==> src/rtl/led_fader.sv <==
// rtl/led_fader.sv - fading LED chase: step-driven brightness FSM feeding a shadowed PWM on D1-D5
module led_fader #(
  parameter int PWM_BITS  = 8,
  parameter int FADE_STEP = 16
) (
  input  logic clk,
  input  logic rst,
  input  logic step_in,
  input  logic hold,
  output logic D1,
  output logic D2,
  output logic D3,
  output logic D4,
  output logic D5
);

  localparam logic [PWM_BITS-1:0] MAX  = '1;
  localparam logic [PWM_BITS:0]   STEP = (PWM_BITS+1)'(FADE_STEP);

  typedef enum logic {RISE, FALL} state_t;

  state_t              state, state_nx;
  logic [PWM_BITS-1:0] bright, bright_nx;
  logic [2:0]          idx, idx_nx;
  logic                step_prev;
  logic                step_edge;
  logic                step_take;
  logic [PWM_BITS:0]   sum;

  logic [PWM_BITS-1:0] pwm_cnt;
  logic [PWM_BITS-1:0] duty_sh;
  logic [2:0]          idx_sh;
  logic [4:0]          d_q, d_nx;

  assign step_edge = step_in & ~step_prev;
  assign step_take = step_edge & ~hold;
  // One extra bit so the add can be saturated instead of wrapping
  assign sum = {1'b0, bright} + STEP;

  always_ff @(posedge clk) begin
    if (rst) begin
      state     <= RISE;
      bright    <= '0;
      idx       <= '0;
      step_prev <= 1'b1;
    end else begin
      state     <= state_nx;
      bright    <= bright_nx;
      idx       <= idx_nx;
      step_prev <= step_in;
    end
  end

  always_comb begin
    state_nx  = state;
    bright_nx = bright;
    idx_nx    = idx;
    if (step_take) begin
      case (state)
        RISE: begin
          if (sum >= {1'b0, MAX}) begin
            bright_nx = MAX;
            state_nx  = FALL;
          end else begin
            bright_nx = sum[PWM_BITS-1:0];
          end
        end
        FALL: begin
          // Underflow is decided before truncation; reaching zero hands over to the next LED
          if ({1'b0, bright} <= STEP) begin
            bright_nx = '0;
            idx_nx    = (idx == 3'd4) ? 3'd0 : idx + 3'd1;
            state_nx  = RISE;
          end else begin
            bright_nx = bright - STEP[PWM_BITS-1:0];
          end
        end
        default: state_nx = RISE;
      endcase
    end
  end

  always_comb begin
    d_nx = '0;
    for (int k = 0; k < 5; k++) begin
      d_nx[k] = (idx_sh == 3'(k)) && (pwm_cnt < duty_sh);
    end
  end

  // Shadows reload only at the period boundary so every PWM period is whole
  always_ff @(posedge clk) begin
    if (rst) begin
      pwm_cnt <= '0;
      duty_sh <= '0;
      idx_sh  <= '0;
      d_q     <= '0;
    end else begin
      pwm_cnt <= pwm_cnt + PWM_BITS'(1);
      if (pwm_cnt == MAX) begin
        duty_sh <= bright;
        idx_sh  <= idx;
      end
      d_q <= d_nx;
    end
  end

  assign D1 = d_q[0];
  assign D2 = d_q[1];
  assign D3 = d_q[2];
  assign D4 = d_q[3];
  assign D5 = d_q[4];

endmodule

==> config.mk <==
export PLATFORM = ihp-sg13g2
export DESIGN_NAME = led_fader
export DESIGN_NICKNAME = d
export VERILOG_FILES = /design/src/rtl/led_fader.sv
export SDC_FILE = /design/constraint.sdc
export NUM_CORES = 1
export LEC_CHECK = 0
export BUFFER_PORTS_ARGS = -buffer_cell sg13g2_buf_2
export CORE_UTILIZATION = 58
export CTS_CLUSTER_DIAMETER = 120
export DETAILED_ROUTE_END_ITERATION = 8
export GPL_ROUTABILITY_DRIVEN = 0
export PLACE_DENSITY = 0.79
export SETUP_SLACK_MARGIN = 0.1
export SYNTH_ARGS = -nofsm -noshare
export SYNTH_HDL_FRONTEND = slang
export SYNTH_SLANG_ARGS = --single-unit
export TNS_END_PERCENT = 50
==> constraint.sdc <==
create_clock -name clk -period 1.7 [get_ports clk]
set_input_delay 0.085 -clock clk [delete_from_list [all_inputs] [get_ports clk]]
set_output_delay 0.085 -clock clk [all_outputs]
set_load 0.03 [all_outputs]
==> ihp-sg13g2_excerpts/config.mk <==
# From ihp-sg13g2/config.mk (excerpt)
# The design's config.mk overrides what is set with ?=.
export DONT_USE_CELLS += \
sg13g2_lgcp_1 \
sg13g2_sighold \
sg13g2_slgcp_1 \
sg13g2_dfrbp_2
export IO_PLACER_V ?= Metal2
export IO_PLACER_H ?= Metal3
export CORE_MARGIN ?= 17.5
export PLACE_DENSITY ?= 0.65
export MIN_ROUTING_LAYER    ?= Metal2
export MAX_ROUTING_LAYER    ?= Metal5
==> ihp-sg13g2_excerpts/tech.lef <==
# From ihp-sg13g2/lef/sg13g2_tech.lef (excerpt)
LAYER Metal2
  TYPE ROUTING ;
  DIRECTION VERTICAL ;
  PITCH 0.48 ;
  WIDTH 0.20 ;
END Metal2
LAYER Metal3
  TYPE ROUTING ;
  DIRECTION HORIZONTAL ;
  PITCH 0.42 ;
  WIDTH 0.20 ;
END Metal3
LAYER Metal4
  TYPE ROUTING ;
  DIRECTION VERTICAL ;
  PITCH 0.48 ;
  WIDTH 0.20 ;
END Metal4
LAYER Metal5
  TYPE ROUTING ;
  DIRECTION HORIZONTAL ;
  PITCH 0.42 ;
  WIDTH 0.20 ;
END Metal5
# From ihp-sg13g2/lef/sg13g2_stdcell.lef (excerpt)
SITE CoreSite
  CLASS CORE ;
  SIZE 0.48 BY 3.78 ;
END CoreSite
==> ihp-sg13g2_excerpts/setRC.tcl <==
# From ihp-sg13g2/setRC.tcl (excerpt)
# Resistance in kohm and capacitance in pF, per um of wire. Final timing uses extracted values instead.
set_layer_rc -layer Metal2 -resistance 2.53519E-03 -capacitance 1.69121E-04
set_layer_rc -layer Metal3 -resistance 1.54329E-03 -capacitance 1.82832E-04
set_layer_rc -layer Metal4 -resistance 6.31424E-04 -capacitance 1.66454E-04
set_layer_rc -layer Metal5 -resistance 6.84051E-04 -capacitance 8.57431E-05
set_wire_rc -signal -resistance 2.07259E-03 -capacitance 1.73072E-04
set_wire_rc -clock -resistance 2.48603E-03 -capacitance 1.44812E-04
==> ihp-sg13g2_excerpts/cells.lib <==
/* An excerpt, not the whole library; the values are those that the flow read. It holds, for a
   selection of cell families, the type with the most total area after synthesis of the first run.
   Some cells of the worst setup path after synthesis of the first run are included. Some of that
   path's arcs have their delay table, in full. Everything else is left out. */
/* ihp-sg13g2/lib/sg13g2_stdcell_typ_1p20V_25C.lib */
library (sg13g2_stdcell_typ_1p20V_25C) {
  delay_model : table_lookup;
  capacitive_load_unit (1,pf);
  leakage_power_unit : "1pW";
  time_unit : "1ns";
  voltage_unit : "1V";
  nom_temperature : 25;
  nom_voltage : 1.2;
  operating_conditions (sg13g2_stdcell_typ_1p20V_25C) {
    process : 1;
    temperature : 25;
    voltage : 1.2;
  }
  lu_table_template (TIMING_DELAY_7x7ds1) {
    variable_1 : input_net_transition;
    variable_2 : total_output_net_capacitance;
  }
  cell (sg13g2_a21oi_1) {
    area : 9.072;
    cell_leakage_power : 114.477;
    pin (Y) {
      direction : "output";
      function : "!((A1*A2)+B1)";
    }
    pin (A1) {
      direction : "input";
      capacitance : 0.00301392;
    }
    pin (A2) {
      direction : "input";
      capacitance : 0.00304949;
    }
    pin (B1) {
      direction : "input";
      capacitance : 0.00287829;
    }
  }
  cell (sg13g2_dfrbpq_1) {
    area : 48.9888;
    cell_leakage_power : 510.516;
    pin (Q) {
      direction : "output";
      function : "IQ";
      timing () {
        related_pin : "CLK";
        timing_sense : non_unate;
        timing_type : rising_edge;
        cell_fall (TIMING_DELAY_7x7ds1) {
          index_1 ("0.0186, 0.0966, 0.174, 0.3294, 0.6408, 1.263, 2.5074");
          index_2 ("0.001, 0.0234, 0.039, 0.0648, 0.108, 0.18, 0.3");
          values ( \
            "0.154285, 0.209118, 0.243731, 0.300859, 0.396453, 0.555453, 0.820278", \
            "0.191894, 0.246853, 0.281603, 0.338701, 0.434144, 0.593605, 0.857955", \
            "0.217177, 0.272107, 0.306819, 0.363899, 0.459339, 0.618299, 0.883161", \
            "0.253708, 0.308658, 0.343414, 0.400468, 0.495945, 0.654813, 0.919667", \
            "0.304544, 0.359502, 0.394272, 0.451322, 0.546755, 0.705678, 0.97054", \
            "0.373717, 0.428682, 0.463415, 0.520528, 0.615938, 0.774976, 1.03977", \
            "0.460282, 0.51517, 0.549932, 0.607023, 0.702482, 0.861511, 1.12629" \
          );
        }
      }
    }
    pin (CLK) {
      direction : "input";
      capacitance : 0.00276968;
    }
    pin (D) {
      direction : "input";
      capacitance : 0.00141962;
    }
    pin (RESET_B) {
      direction : "input";
      capacitance : 0.00508666;
    }
    ff (IQ,IQN) {
      clear : "RESET_B'";
      clocked_on : "CLK";
      next_state : "D";
    }
  }
  cell (sg13g2_nand2_1) {
    area : 7.2576;
    cell_leakage_power : 81.2456;
    pin (Y) {
      direction : "output";
      function : "!(A*B)";
    }
    pin (A) {
      direction : "input";
      capacitance : 0.00288593;
    }
    pin (B) {
      direction : "input";
      capacitance : 0.00297812;
    }
  }
  cell (sg13g2_nand4_1) {
    area : 10.8864;
    pin (Y) {
      direction : "output";
      function : "!(A*B*C*D)";
      timing () {
        related_pin : "C";
        timing_sense : negative_unate;
        timing_type : combinational;
        cell_fall (TIMING_DELAY_7x7ds1) {
          index_1 ("0.0186, 0.0966, 0.174, 0.3294, 0.6408, 1.263, 2.5074");
          index_2 ("0.001, 0.0234, 0.039, 0.0648, 0.108, 0.18, 0.3");
          values ( \
            "0.0791897, 0.257114, 0.379621, 0.581898, 0.920276, 1.48483, 2.42468", \
            "0.10484, 0.287102, 0.410026, 0.612881, 0.951772, 1.51633, 2.45636", \
            "0.122763, 0.31317, 0.436788, 0.639716, 0.978718, 1.5433, 2.48382", \
            "0.149237, 0.359991, 0.487556, 0.692292, 1.03187, 1.59691, 2.53813", \
            "0.184844, 0.43981, 0.57861, 0.793643, 1.13878, 1.70466, 2.64554", \
            "0.231357, 0.56474, 0.728882, 0.968928, 1.3381, 1.91894, 2.86522", \
            "0.305536, 0.750595, 0.96008, 1.24848, 1.67121, 2.30329, 3.28792" \
          );
        }
      }
    }
    pin (A) {
      direction : "input";
      capacitance : 0.00287103;
    }
    pin (B) {
      direction : "input";
      capacitance : 0.00301034;
    }
    pin (C) {
      direction : "input";
      capacitance : 0.00302907;
    }
    pin (D) {
      direction : "input";
      capacitance : 0.00299934;
    }
  }
  cell (sg13g2_nor2_1) {
    area : 7.2576;
    cell_leakage_power : 82.9235;
    pin (Y) {
      direction : "output";
      function : "!(A+B)";
    }
    pin (A) {
      direction : "input";
      capacitance : 0.00304068;
    }
    pin (B) {
      direction : "input";
      capacitance : 0.00291906;
    }
  }
  cell (sg13g2_nor3_2) {
    area : 16.3296;
    pin (Y) {
      direction : "output";
      function : "!(A+B+C)";
      timing () {
        related_pin : "A";
        timing_sense : negative_unate;
        timing_type : combinational;
        cell_rise (TIMING_DELAY_7x7ds1) {
          index_1 ("0.0186, 0.0966, 0.174, 0.3294, 0.6408, 1.263, 2.5074");
          index_2 ("0.001, 0.0468, 0.078, 0.1296, 0.216, 0.36, 0.6");
          values ( \
            "0.0698204, 0.274513, 0.411829, 0.638429, 1.01783, 1.65016, 2.70379", \
            "0.0948904, 0.301871, 0.439684, 0.66699, 1.04692, 1.67923, 2.73304", \
            "0.109775, 0.323608, 0.461461, 0.688967, 1.06903, 1.70201, 2.75691", \
            "0.128533, 0.362803, 0.502901, 0.731004, 1.11134, 1.74478, 2.79978", \
            "0.149125, 0.428172, 0.57874, 0.814054, 1.19694, 1.83053, 2.88534", \
            "0.168562, 0.527175, 0.698296, 0.957682, 1.35908, 2.00138, 3.05584", \
            "0.199321, 0.666973, 0.881741, 1.18385, 1.63132, 2.31513, 3.39595" \
          );
        }
      }
    }
    pin (A) {
      direction : "input";
      capacitance : 0.00575969;
    }
    pin (B) {
      direction : "input";
      capacitance : 0.0057518;
    }
    pin (C) {
      direction : "input";
      capacitance : 0.00557185;
    }
  }
}
=== Cells and area after synthesis of the first run, for the excerpt's cell types ===
{| class="wikitable"
|+ Instances and area
! library cell !! number !! area (sq um)
|-
| dfrbpq_1 || 31 || 1518.7
|-
| nor2_1 || 26 || 188.7
|-
| a21oi_1 || 14 || 127.0
|-
| nand2_1 || 17 || 123.4
|-
| nand4_1 || 6 || 65.3
|-
| nor3_2 || 1 || 16.3
|-
| types not in the excerpt (27) || 85 || 921.7
|-
| all cells || 180 || 2961.1
|}

=== Slew, load and delay along the worst setup path after synthesis of the first run ===
Ideal clock, no wire load.

* Path kind: reg-to-reg
* Clock arrival at the launching flip-flop: 0.0000 ns

{| class="wikitable"
|+ Arc by arc
! library cell !! pins !! transitions !! slew at the input (ns) !! output load (pF) !! cell delay (ns) !! output arrival (ns)
|-
| dfrbpq_1 || CLK to Q || rise to fall || 0.0000 || 0.0084 || 0.1635 || 0.1635
|-
| buf_8 || A to X || fall to fall || 0.0358 || 0.0287 || 0.0810 || 0.2445
|-
| nor3_2 || A to Y || fall to rise || 0.0268 || 0.0093 || 0.1095 || 0.3540
|-
| nand4_1 || C to Y || rise to fall || 0.1029 || 0.0144 || 0.2158 || 0.5698
|-
| nor3_1 || C to Y || fall to rise || 0.1932 || 0.0051 || 0.1402 || 0.7099
|-
| mux2_1 || S to X || rise to fall || 0.1279 || 0.0014 || 0.1819 || 0.8918
|}

* Data arrival time: 0.8918 ns
* Data required time: 1.5783 ns
* Setup slack: 0.6865 ns

==> key figures, run 1 <==
Outcome
  – Outcome: finished, final reports clean

Synth
  – Flops & latches, synth: 31
  – Mapped Avg Cell Area: between 15 and 20 µm²
  – Post-synthesis cell count: 180
  – Synth top area share: 0.513
  – Mux share of post-synthesis cell area: 0.0306
  – Post-Synthesis Cell Area: 0.00296 mm²
  – Synthesis warning total: 1
  – Synth area leader: dfrbpq_1
  – XOR/XNOR Fraction of Synth Area: 0.0343
  – Netlist cell types: 33
  – Post-synthesis compound-gate area fraction: 0.110
  – Top cells by area, synth: dfrbpq_1, nor2_1, a21oi_1
  – Post-synthesis simple-gate area fraction: 0.257
  – Largest family of logic cells by synthesized area: simple AND/OR/NAND/NOR gates
  – Register area share after synthesis: 0.513

Clocking
  – Hold buffer count at CTS: 0
  – CTS root buf: buf_4
  – Post-cts resize count: 0
  – Worst skew pair latency: 0.22 ns
  – Post-CTS setup buffer count: 0
  – CTS clk-pin slew, worst paths: around 0.04 ns
  – H-tree levels: 3
  – CTS Buf Count: 9
  – CTS tree: done
  – Clock buffer depth: 2
  – Clock Sinks: 31

Detailed routing
  – WL Metal3: 1680 µm
  – Vias: around 1300
  – Routed Antenna Nets: 0
  – DR vias/cell: 5.86
  – 1st-iter DRT viols: 109
  – Metal4 WL post-DR: roughly 170 µm
  – Routed Metal2 length: roughly 2500 µm
  – Post-Route WL: about 4300 µm
  – Avg WL per Cell: between 15 and 20 µm
  – DR pass1 iterations: 4
  – Residual DRC: 0

Timing
  – Fmax: 866 MHz
  – Final hold violation count: 0
  – Worst-Margin Slew: ~0.3 ns
  – Slew Limit Headroom: 0.882
  – Clock skew: 0.00631 ns
  – Fin crit share: 0.679
  – Max-slew violation count: 0
  – Max-fanout violation count: 0
  – TNS Setup: 0 ns
  – Min Tclk post-route: about 1.2 ns
  – Final setup vio count: 0
  – Unrepaired setup endpoints after global routing: false

Placed design
  – Dpl hpwl: roughly 3300 µm
  – I/O Buffers: 8

Global route
  – Pin count of the biggest net entering global routing: 9
  – Initial antenna violation count: 0
  – First-pass GRT wire length: between 7000 and 8000 µm
  – Total GRT Usage: 0.0618
  – Vias in the first global route: about 1300
  – Gr ovfl total: 0

Critical path
  – Slack of the worst reg-to-reg path: about 0.54 ns
  – Reg2reg path depth: 5
  – Worst r2r src: pwm_cnt[1]
  – Worst setup EP type: flop
  – Critical Path Fanout Max: 8
  – Critical R2R Capture: d_q[0]
  – Crit Path Category: reg2reg
  – CP startpoint kind: flop
  – CP required: between 1.5 and 2 ns
  – WP data arrival: approximately 1.2 ns

Floorplanning
  – Starting Density: 0.613
  – Core Area: between 0.004 and 0.005 mm²
  – Die X: around 110 µm
  – Tap cells: 0
  – Die Span Y: between 100 and 150 µm
  – Site Rows: 18
  – IO Count: 9
  – Die area: between 0.01 and 0.015 mm²

Power and ir drop
  – Pint: around 1.2 mW
  – Sw power: between 200 and 250 µW
  – Power Density: 426 mW/mm²
  – Worst vdd ir: ~2.4 mV
  – Logic pwr share: 0.035
  – Sequential Power Share: 0.709
  – Switching Fraction: 0.148
  – Pleak: 106 nW
  – Clock power share: 0.256

Finish
  – Final core occ: 0.691
  – Final nets: 233
  – # fillers: 240
  – Antenna cell count: 0
  – Share of layout cells above drive strength 1: 0.0877
  – Layout area overhead: 12.8%

Hold path
  – Worst Hold Path EP: duty_sh[4]
  – Worst hold path startpoint: rst
  – Cell count of the worst hold path: 2
  – Min-delay worst type: in2reg

Job
  – Max-Cap Viols: 0
## flip-flops by register name, summed over array words and instances (netlist names)
signal and cells:
idx_sh 3, d_q 5, step_prev 1, state 1
bright 5, idx 3, duty_sh 5, pwm_cnt 8
## critical path, stage by stage (launching register included)
cell      delay [ns]
dfrbpq_1        0.23
nand4_1         0.12
buf_1           0.17
a21o_1          0.15
a221oi_1        0.26
nor2_1          0.09
## power groups by stage
stage / Combinational (mW) / Sequential, mW / Clock [mW]
floorplan: 0.0406 / 1.02 / 0
global placement: 0.0462 / 1.02 / 0
detailed placement: 0.0487 / 1.02 / 0
CTS: 0.0491 / 1.01 / 0.376
global route: 0.0572 / 1.01 / 0.411
finish: 0.0504 / 1.01 / 0.364
## logic make-up after synthesis
kind of cell | after synthesis
AOI/OAI and AO/OA | 33
xor gates and xnor gates | 7
other | 1
muxes | 5
buffers and inverters | 17
and+or+nand+nor | 86
DFF | 31
## routing by layer
metal,GRT usage,vias to the layer above
Metal4,0.00217,2
Metal1,-,709
Metal5,0,-
Metal3,0.0821,44
Metal2,0.175,581
## through the flow
stage | power (mW) | cell area [µm²] | cells | worst slack, ns | hold WS (ns)
5_1_grt | 1.48 | 3340 | 228 | 0.435 | 0.0420
4_1_cts | 1.43 | 3340 | 228 | 0.549 | 0.0422
3_5_place_dp | 1.07 | 3200 | 218 | 0.567 | 0.274
2_1_floorplan | 1.06 | 3180 | 210 | 0.686 | 0.194
6_report | 1.42 | 3340 | 228 | 0.545 | 0.0435
3_3_place_gp | 1.06 | 3200 | 218 | 0.589 | 0.260
## placed cells by master, fill, tap and decap left out, types with 5 or more instances in the layout
| cell type | netlist | layout |
|---|---|---|
| a21oi_1 | 14 | 14 |
| buf_1 | 2 | 8 |
| buf_2 | 1 | 8 |
| buf_4 | 3 | 9 |
| dfrbpq_1 | 31 | 31 |
| inv_1 | 9 | 10 |
| mux2_1 | 5 | 5 |
| nand2_1 | 17 | 17 |
| nand3_1 | 8 | 8 |
| nand4_1 | 6 | 6 |
| nor2_1 | 26 | 26 |
| nor2b_1 | 7 | 7 |
| o21ai_1 | 13 | 13 |
| tiehi | 1 | 31 |
| xor2_1 | 5 | 5 |
## worst max path at each step
stage | endpoint | from
2_1_floorplan | idx[1] | bright[5]
3_3_place_gp | d_q[4] | pwm_cnt[1]
3_5_place_dp | d_q[0] | pwm_cnt[1]
4_1_cts | d_q[0] | pwm_cnt[1]
5_1_grt | d_q[1] | pwm_cnt[1]
6_report | d_q[0] | pwm_cnt[1]
## Yosys cell counts, drive strengths merged
cell / count
dlygate4sd1: 1
or4: 1
nand2: 17
and2: 1
inv: 9
or2: 2
a22oi: 1
nand3b: 4
a21o: 1
xor2: 5
o21ai: 13
nor3: 5
nor2: 27
nand4: 6
nand2b: 3
buf: 7
tiehi: 1
a21oi: 14
nor2b: 7
nand3: 8
mux2: 5
dfrbpq: 31
nor4: 1
a221oi: 4
and4: 1
and3: 3
xnor2: 2
## layout make-up
cell class,count,area [µm²],area share
Clock buffer,9,131,0.0391
Sequential cell,31,1520,0.455
Multi-Input combinational cell,131,1280,0.383
Tie cell,31,225,0.0674
Clock inverter,1,5.44,0.00163
Inverter,9,49.0,0.0147
Timing Repair Buffer,16,131,0.0391
No activity file was read; power rests on OpenSTA's default activity.
==> run 2, diff against run 1 <==
- ABC_AREA: default -> 1
- clock period: 1.7 -> 1.18 ns (I/O delays scaled with it)
==> key figures, run 2 <==
Outcome
  – Outcome: finished, final reports clean (unchanged)

Synth
  – Most instantiated cells after synthesis: nor2_1, dfrbpq_1, nand2_1 (was dfrbpq_1, nor2_1, nand2_1)
  – Mapped Avg Cell Area: 14.6 µm² (was 16.5 µm²)
  – Flops & latches, synth: 31 (unchanged)
  – Synthesis warning total: 1 (unchanged)
  – Top-count cell post-synth: nor2_1 (was dfrbpq_1)
  – Register area share after synthesis: 0.537 (was 0.513)
  – Post-synthesis cell count: 194 (was 180)
  – Post-Synthesis Cell Area: 0.00283 mm² (was 0.00296 mm²)
  – Synth area leader: dfrbpq_1 (unchanged)
  – Synth top area share: 0.537 (was 0.513)
  – Main synth FF type: dfrbpq_1 (unchanged)
  – Netlist cell types: 22 (was 33)
  – Top cells by area, synth: dfrbpq_1, nor2_1, nand2_1 (was dfrbpq_1, nor2_1, a21oi_1)

Timing
  – Worst-Margin Slew: 0.184 ns (was 0.296 ns)
  – Clock skew: 0.0118 ns (was 0.00631 ns)
  – Final setup vio count: 0 (unchanged)
  – Final hold violation count: 0 (unchanged)
  – Setup ws final: 0.0991 ns (was 0.545 ns)
  – Max-fanout violation count: 0 (unchanged)
  – TNS Setup: 0 ns (unchanged)
  – Slew Limit Headroom: 0.927 (was 0.882)
  – Fin crit share: 0.916 (was 0.679)
  – Min Tclk post-route: 1.08 ns (was 1.16 ns)
  – Hold slack: 0.0599 ns (was 0.0435 ns)
  – Fmax: 925 MHz (was 866 MHz)
  – Unrepaired setup endpoints after global routing: true (was false)
  – Max-slew violation count: 0 (unchanged)

Critical path
  – CP required: 1.29 ns (was 1.79 ns)
  – WP data arrival: 1.19 ns (was 1.24 ns)
  – Worst setup EP type: flop (unchanged)
  – Crit Path Category: reg2reg (unchanged)
  – CP delay by family, top: simple AND/OR/NAND/NOR gates (was compound AO/OA/AOI/OAI gates)
  – Crit-path max cell delay: 0.21 ns (was 0.26 ns)
  – Critical Path Slowest Stage Cell: nor4_2 (was a221oi_1)
  – CP startpoint kind: flop (unchanged)
  – Critical Path Fanout Max: 6 (was 8)
  – CP bufs+invs: 1 (unchanged)
  – Worst path cell trace: nand2_2 -> nor3_2 -> nand2_2 -> nor4_2 -> buf_2 -> nor2_1 -> nor2_1 (was nand4_1 -> buf_1 -> a21o_1 -> a221oi_1 -> nor2_1)

Finish
  – Commonest non-fill, non-tap cells in the layout: nor2_1, tiehi, dfrbpq_1 (was dfrbpq_1, tiehi, nor2_1)
  – Commonest non-fill, non-tap cell in the layout: nor2_1
  – Number of flip-flops in the largest register: 8 (unchanged)
  – Post-route cell area: 0.00330 mm² (was 0.00334 mm²)
  – Antenna cell count: 0 (unchanged)
  – Share of layout cells above drive strength 1: 0.107 (was 0.0877)
  – Cell Count, Final, Fillers Out: 253 (was 228)
  – Final core occ: 0.701 (was 0.691)
  – Most flops, register: pwm_cnt (unchanged)
  – Layout area overhead: 16.6% (was 12.8%)
  – Final nets: 258 (was 233)

Clocking
  – CTS Buf Count: 9 (unchanged)
  – H-tree levels: 3 (unchanged)
  – CTS clk-pin slew, worst paths: 0.05 ns (was 0.04 ns)
  – Clock buffer depth: 2 (unchanged)
  – Worst skew pair latency: 0.23 ns (was 0.22 ns)
  – CTS tree: done (unchanged)
  – CTS root buf: buf_2 (was buf_4)
  – Clock Sinks: 31 (unchanged)

Power and ir drop
  – Sequential Power Share: 0.767 (was 0.709)
  – Clock power share: 0.201 (was 0.256)
  – Sw power: 271 µW (was 211 µW)
  – Pleak: 98.8 nW (was 106 nW)
  – Pint: 1.60 mW (was 1.21 mW)
  – Overall Power: 1.87 mW (was 1.42 mW)
  – Power Density: 567 mW/mm² (was 426 mW/mm²)
  – Worst vdd ir: 3.88 mV (was 2.44 mV)
  – Logic pwr share: 0.032 (was 0.035)
  – Switching Fraction: 0.145 (was 0.148)

Detailed routing
  – Routed Metal2 length: 2300 µm (was 2470 µm)
  – Max layer used: Metal4
  – DR vias/cell: 5.23 (was 5.86)
  – DR pass1 iterations: 4 (unchanged)
  – Metal4 WL post-DR: 145 µm (was 174 µm)
  – Routed Antenna Nets: 0 (unchanged)
  – Avg WL per Cell: 16.0 µm (was 19.0 µm)
  – Post-Route WL: 4060 µm (was 4330 µm)
  – 1st-iter DRT viols: 112 (was 109)
  – Vias: 1323 (was 1336)
  – Residual DRC: 0 (unchanged)
  – WL Metal3: 1610 µm (was 1680 µm)

Floorplanning
  – Starting Density: 0.601 (was 0.613)
  – Die X: 105 µm (was 106 µm)
  – Die area: 0.0110 mm² (was 0.0113 mm²)
  – Die Span Y: 105 µm (was 106 µm)
  – Core Area: 0.00470 mm² (was 0.00483 mm²)
  – Tap cells: 0 (unchanged)
  – Site Rows: 18 (unchanged)
  – IO Count: 9 (unchanged)

Placed design
  – Dpl ws: 0.129 ns (was 0.567 ns)
  – I/O Buffers: 8 (unchanged)
  – Placed Area: 0.00315 mm² (was 0.00320 mm²)
  – Dpl hpwl: 3100 µm (was 3300 µm)
  – Placed insts: 236 (was 218)

Global route
  – Vias in the first global route: 1275 (was 1287)
  – Total GRT Usage: 0.0583 (was 0.0618)
  – First-pass GRT wire length: 6930 µm (was 7420 µm)
  – Pin count of the biggest net entering global routing: 9 (unchanged)
  – Gr ovfl total: 0 (unchanged)
  – Initial antenna violation count: 0 (unchanged)

Job
  – Max-Cap Viols: 0 (unchanged)

Hold path
  – Min-delay worst type: in2reg (unchanged)
==> run 2: final cells by class <==
cell class | instances | area, µm²
clock buffers | 9 | 81.6
clock inverters | 1 | 5.44
fillers | 232 | 1410
inverters | 28 | 152
multi-input cells | 130 | 1120
flip-flops and latches | 31 | 1520
tie cells | 31 | 225
repair buffers | 23 | 194
==> run 2: routing by layer <==
layer   vias up  track usage
Metal1      726            -
Metal5        -            0
Metal3       28       0.0805
Metal2      569        0.164
Metal4        0            0
==> run 2: final timing paths <==
check / start / end / slack (ns) / cells past startpoint
hold / removal: rst / d_q[1] / 0.06 / 3
setup / recovery: pwm_cnt[1] / idx_sh[1] / 0.1 / 7
setup reg to reg: pwm_cnt[1] / idx_sh[1] / 0.1 / 7
hold reg to reg: bright[4] / bright[4] / 0.31 / 1
==> run 2: worst reg2reg max path, delay by kind of cell (launching register included) <==
kind	cells	stage delay [ns]
flops	1	0.20
buf+inv	1	0.16
simple gates	6	0.61
==> run 2: power groups by stage <==
stage	Clock, mW	Combinational (mW)	Sequential, mW
finish	0.376	0.0600	1.43
global route	0.445	0.0687	1.43
CTS	0.395	0.0533	1.43
detailed placement	0	0.0531	1.45
global placement	0	0.0513	1.45
floorplan	0	0.0410	1.45
==> run 2: cell families after synthesis <==
family | Yosys count | synth area share
xor gates and xnor gates | 1 | 0.00513
AOI/OAI and AO/OA | 25 | 0.0821
and+or+nand+nor | 104 | 0.308
buffers and inverters | 32 | 0.0648
DFF | 31 | 0.537
other | 1 | 0.00257
==> run 2: timing repair <==
action | CTS | global route
endpoints found under the hold margin | 0 | 1
setup buffers | 0 | 6
hold buffers | 0 | 1
setup endpoints to repair | 0 | 13
resized for setup | 0 | 2
==> run 3, diff against run 2 <==
- ABC_AREA: 1 -> 0
==> key figures, run 3 (same netlist as run 1, synthesis figures left out) <==
Floorplanning
  – Die area: 0.0113 mm² (was 0.0110 mm²)
  – Die X: 106 µm (was 105 µm)
  – IO Count: 9 (unchanged)
  – Core Area: 0.00483 mm² (was 0.00470 mm²)
  – Starting Density: 0.613 (was 0.601)
  – Tap cells: 0 (unchanged)
  – Site Rows: 18 (unchanged)
  – Die Span Y: 106 µm (was 105 µm)

Job
  – Max-Cap Viols: 0 (unchanged)

Clocking
  – Clock buffer depth: 2 (unchanged)
  – CTS root buf: buf_4 (was buf_2)
  – CTS tree: done (unchanged)
  – CTS Buf Count: 9 (unchanged)
  – Clock Sinks: 31 (unchanged)
  – H-tree levels: 3 (unchanged)
  – Worst skew pair latency: 0.22 ns (was 0.23 ns)
  – CTS clk-pin slew, worst paths: 0.03 ns (was 0.05 ns)

Timing
  – Worst-Margin Slew: 0.194 ns (was 0.184 ns)
  – Final setup vio count: 0 (unchanged)
  – Max-slew violation count: 0 (unchanged)
  – Final hold violation count: 0 (unchanged)
  – Fin crit share: 0.889 (was 0.916)
  – Clock skew: 0.00416 ns (was 0.0118 ns)
  – Fmax: 954 MHz (was 925 MHz)
  – Slew Limit Headroom: 0.923 (was 0.927)
  – Unrepaired setup endpoints after global routing: true (unchanged)
  – TNS Setup: 0 ns (unchanged)
  – Setup ws final: 0.132 ns (was 0.0991 ns)
  – Max-fanout violation count: 0 (unchanged)
  – Min Tclk post-route: 1.05 ns (was 1.08 ns)

Critical path
  – Critical path startpoint: bright[5] (was pwm_cnt[1])
  – Worst r2r src: bright[5] (was pwm_cnt[1])
  – WP data arrival: 1.12 ns (was 1.19 ns)
  – Crit Path Category: reg2reg (unchanged)
  – CP required: 1.25 ns (was 1.29 ns)
  – Worst setup EP type: flop (unchanged)
  – CP startpoint kind: flop (unchanged)
  – Critical Path Slowest Stage Cell: dfrbpq_1 (was nor4_2)
  – Crit-path max cell delay: 0.21 ns (about the same)
  – Critical Path Fanout Max: 8 (was 6)
  – Worst path cell trace: buf_2 -> nand3b_1 -> nor3_2 -> nor4_1 -> nor3_1 (was nand2_2 -> nor3_2 -> nand2_2 -> nor4_2 -> buf_2 -> nor2_1 -> nor2_1)

Detailed routing
  – Vias: 1413 (was 1323)
  – DR pass1 iterations: 4 (unchanged)
  – Routed Antenna Nets: 0 (unchanged)
  – Avg WL per Cell: 20.4 µm (was 16.0 µm)
  – DR vias/cell: 5.91 (was 5.23)
  – Residual DRC: 0 (unchanged)
  – 1st-iter DRT viols: 131 (was 112)
  – Post-Route WL: 4870 µm (was 4060 µm)

Placed design
  – Placed insts: 221 (was 236)
  – Dpl hpwl: 3400 µm (was 3100 µm)
  – I/O Buffers: 8 (unchanged)
  – Dpl ws: 0.0752 ns (was 0.129 ns)

Power and ir drop
  – Pint: 1.75 mW (was 1.60 mW)
  – Worst vdd ir: 5.80 mV (was 3.88 mV)
  – Pleak: 101 nW (was 98.8 nW)
  – Sw power: 294 µW (was 271 µW)
  – Clock power share: 0.250 (was 0.201)
  – Sequential Power Share: 0.712 (was 0.767)
  – Switching Fraction: 0.143 (was 0.145)
  – Power Density: 590 mW/mm² (was 567 mW/mm²)
  – Logic pwr share: 0.038 (was 0.032)

Global route
  – Initial antenna violation count: 0 (unchanged)
  – Total GRT Usage: 0.0635 (was 0.0583)
  – First-pass GRT wire length: 7630 µm (was 6930 µm)
  – Gr ovfl total: 0 (unchanged)
  – Pin count of the biggest net entering global routing: 9 (unchanged)
  – Vias in the first global route: 1271 (was 1275)

Finish
  – Commonest non-fill, non-tap cells in the layout: tiehi, dfrbpq_1, nor2_1 (was nor2_1, tiehi, dfrbpq_1)
  – Antenna cell count: 0 (unchanged)
  – Layout area overhead: 17.1% (was 16.6%)
  – Cell Count, Final, Fillers Out: 239 (was 253)
  – # fillers: 225 (was 232)
  – Most flops, register: pwm_cnt (unchanged)
  – Share of layout cells above drive strength 1: 0.121 (was 0.107)
  – Commonest non-fill, non-tap cell in the layout: tiehi (was nor2_1)
  – Number of flip-flops in the largest register: 8 (unchanged)
  – Final nets: 244 (was 258)

Hold path
  – Min-delay worst type: in2reg (unchanged)
  – Worst hold path startpoint: step_in (was rst)

Outcome
  – Outcome: finished, final reports clean (unchanged)
[run 3: cell types whose count changed in the layout (fill, tap and decap cells not counted), sizes merged, moves of 4 or more]
cell    before  now
nand3b       0    4
nor3        12    5
nand2       31   17
buf         31   35
nor2        36   27
inv         29   10
xor2         0    5
a221oi       0    4
mux2         0    5
nand4        2    6
[run 3: worst paths after layout]
kind,end,slack (ns),cells past startpoint
max,bright[5],0.13,5
min,step_prev,0.07,2
max reg2reg,bright[5],0.13,5
min reg2reg,pwm_cnt[0],0.30,1
[run 3: power groups by stage]
stage | clock network [mW] | registers, mW | logic (mW)
2_1_floorplan | 0 | 1.46 | 0.0585
3_3_place_gp | 0 | 1.47 | 0.0665
3_5_place_dp | 0 | 1.47 | 0.0698
4_1_cts | 0.525 | 1.45 | 0.0739
5_1_grt | 0.566 | 1.46 | 0.0871
6_report | 0.511 | 1.46 | 0.0777
[run 3: per-stage QoR]
step	util	total power, mW	hold slack (ns)	instance area [µm²]
global route	0.717	2.11	0.0539	3470
detailed placement	0.667	1.54	0.219	3230
finish	0.717	2.05	0.0682	3470
CTS	0.704	2.05	0.0644	3400
global placement	0.667	1.53	0.215	3230
floorplan	-	1.52	0.168	3180
[run 3: area by class of cell]
| cell class | count | area [µm²] | share of cell area |
|---|---|---|---|
| Timing Repair Buffer | 27 | 241 | 0.0696 |
| Multi-Input combinational cell | 131 | 1290 | 0.373 |
| Tie cell | 31 | 225 | 0.0649 |
| Inverter | 9 | 49.0 | 0.0141 |
| Clock buffer | 9 | 131 | 0.0377 |
| Sequential cell | 31 | 1520 | 0.440 |
| Clock inverter | 1 | 5.44 | 0.00157 |
[run 3: per-layer routing]
metal,vias up,wire length [µm],share of wire,global-route usage
Metal1,730,-,-,-
Metal2,605,2700,0.56,0.181
Metal3,78,1750,0.36,0.0814
Metal4,0,414,0.085,0.00478
Metal5,-,0,0,0
[run 3: worst max-delay path: cells and delay by family (launching register included)]
family        cells  cell delay (ns)
flops             1             0.21
buf+inv           1             0.14
simple gates      4             0.56
[run 3: repair_timing]
action,in CTS,in global routing
endpoints found under the hold margin,2,0
pin swaps,2,4
gates resized for setup,1,5
setup buffers,2,5
hold buffers,1,0
endpoints found under the setup margin,11,15
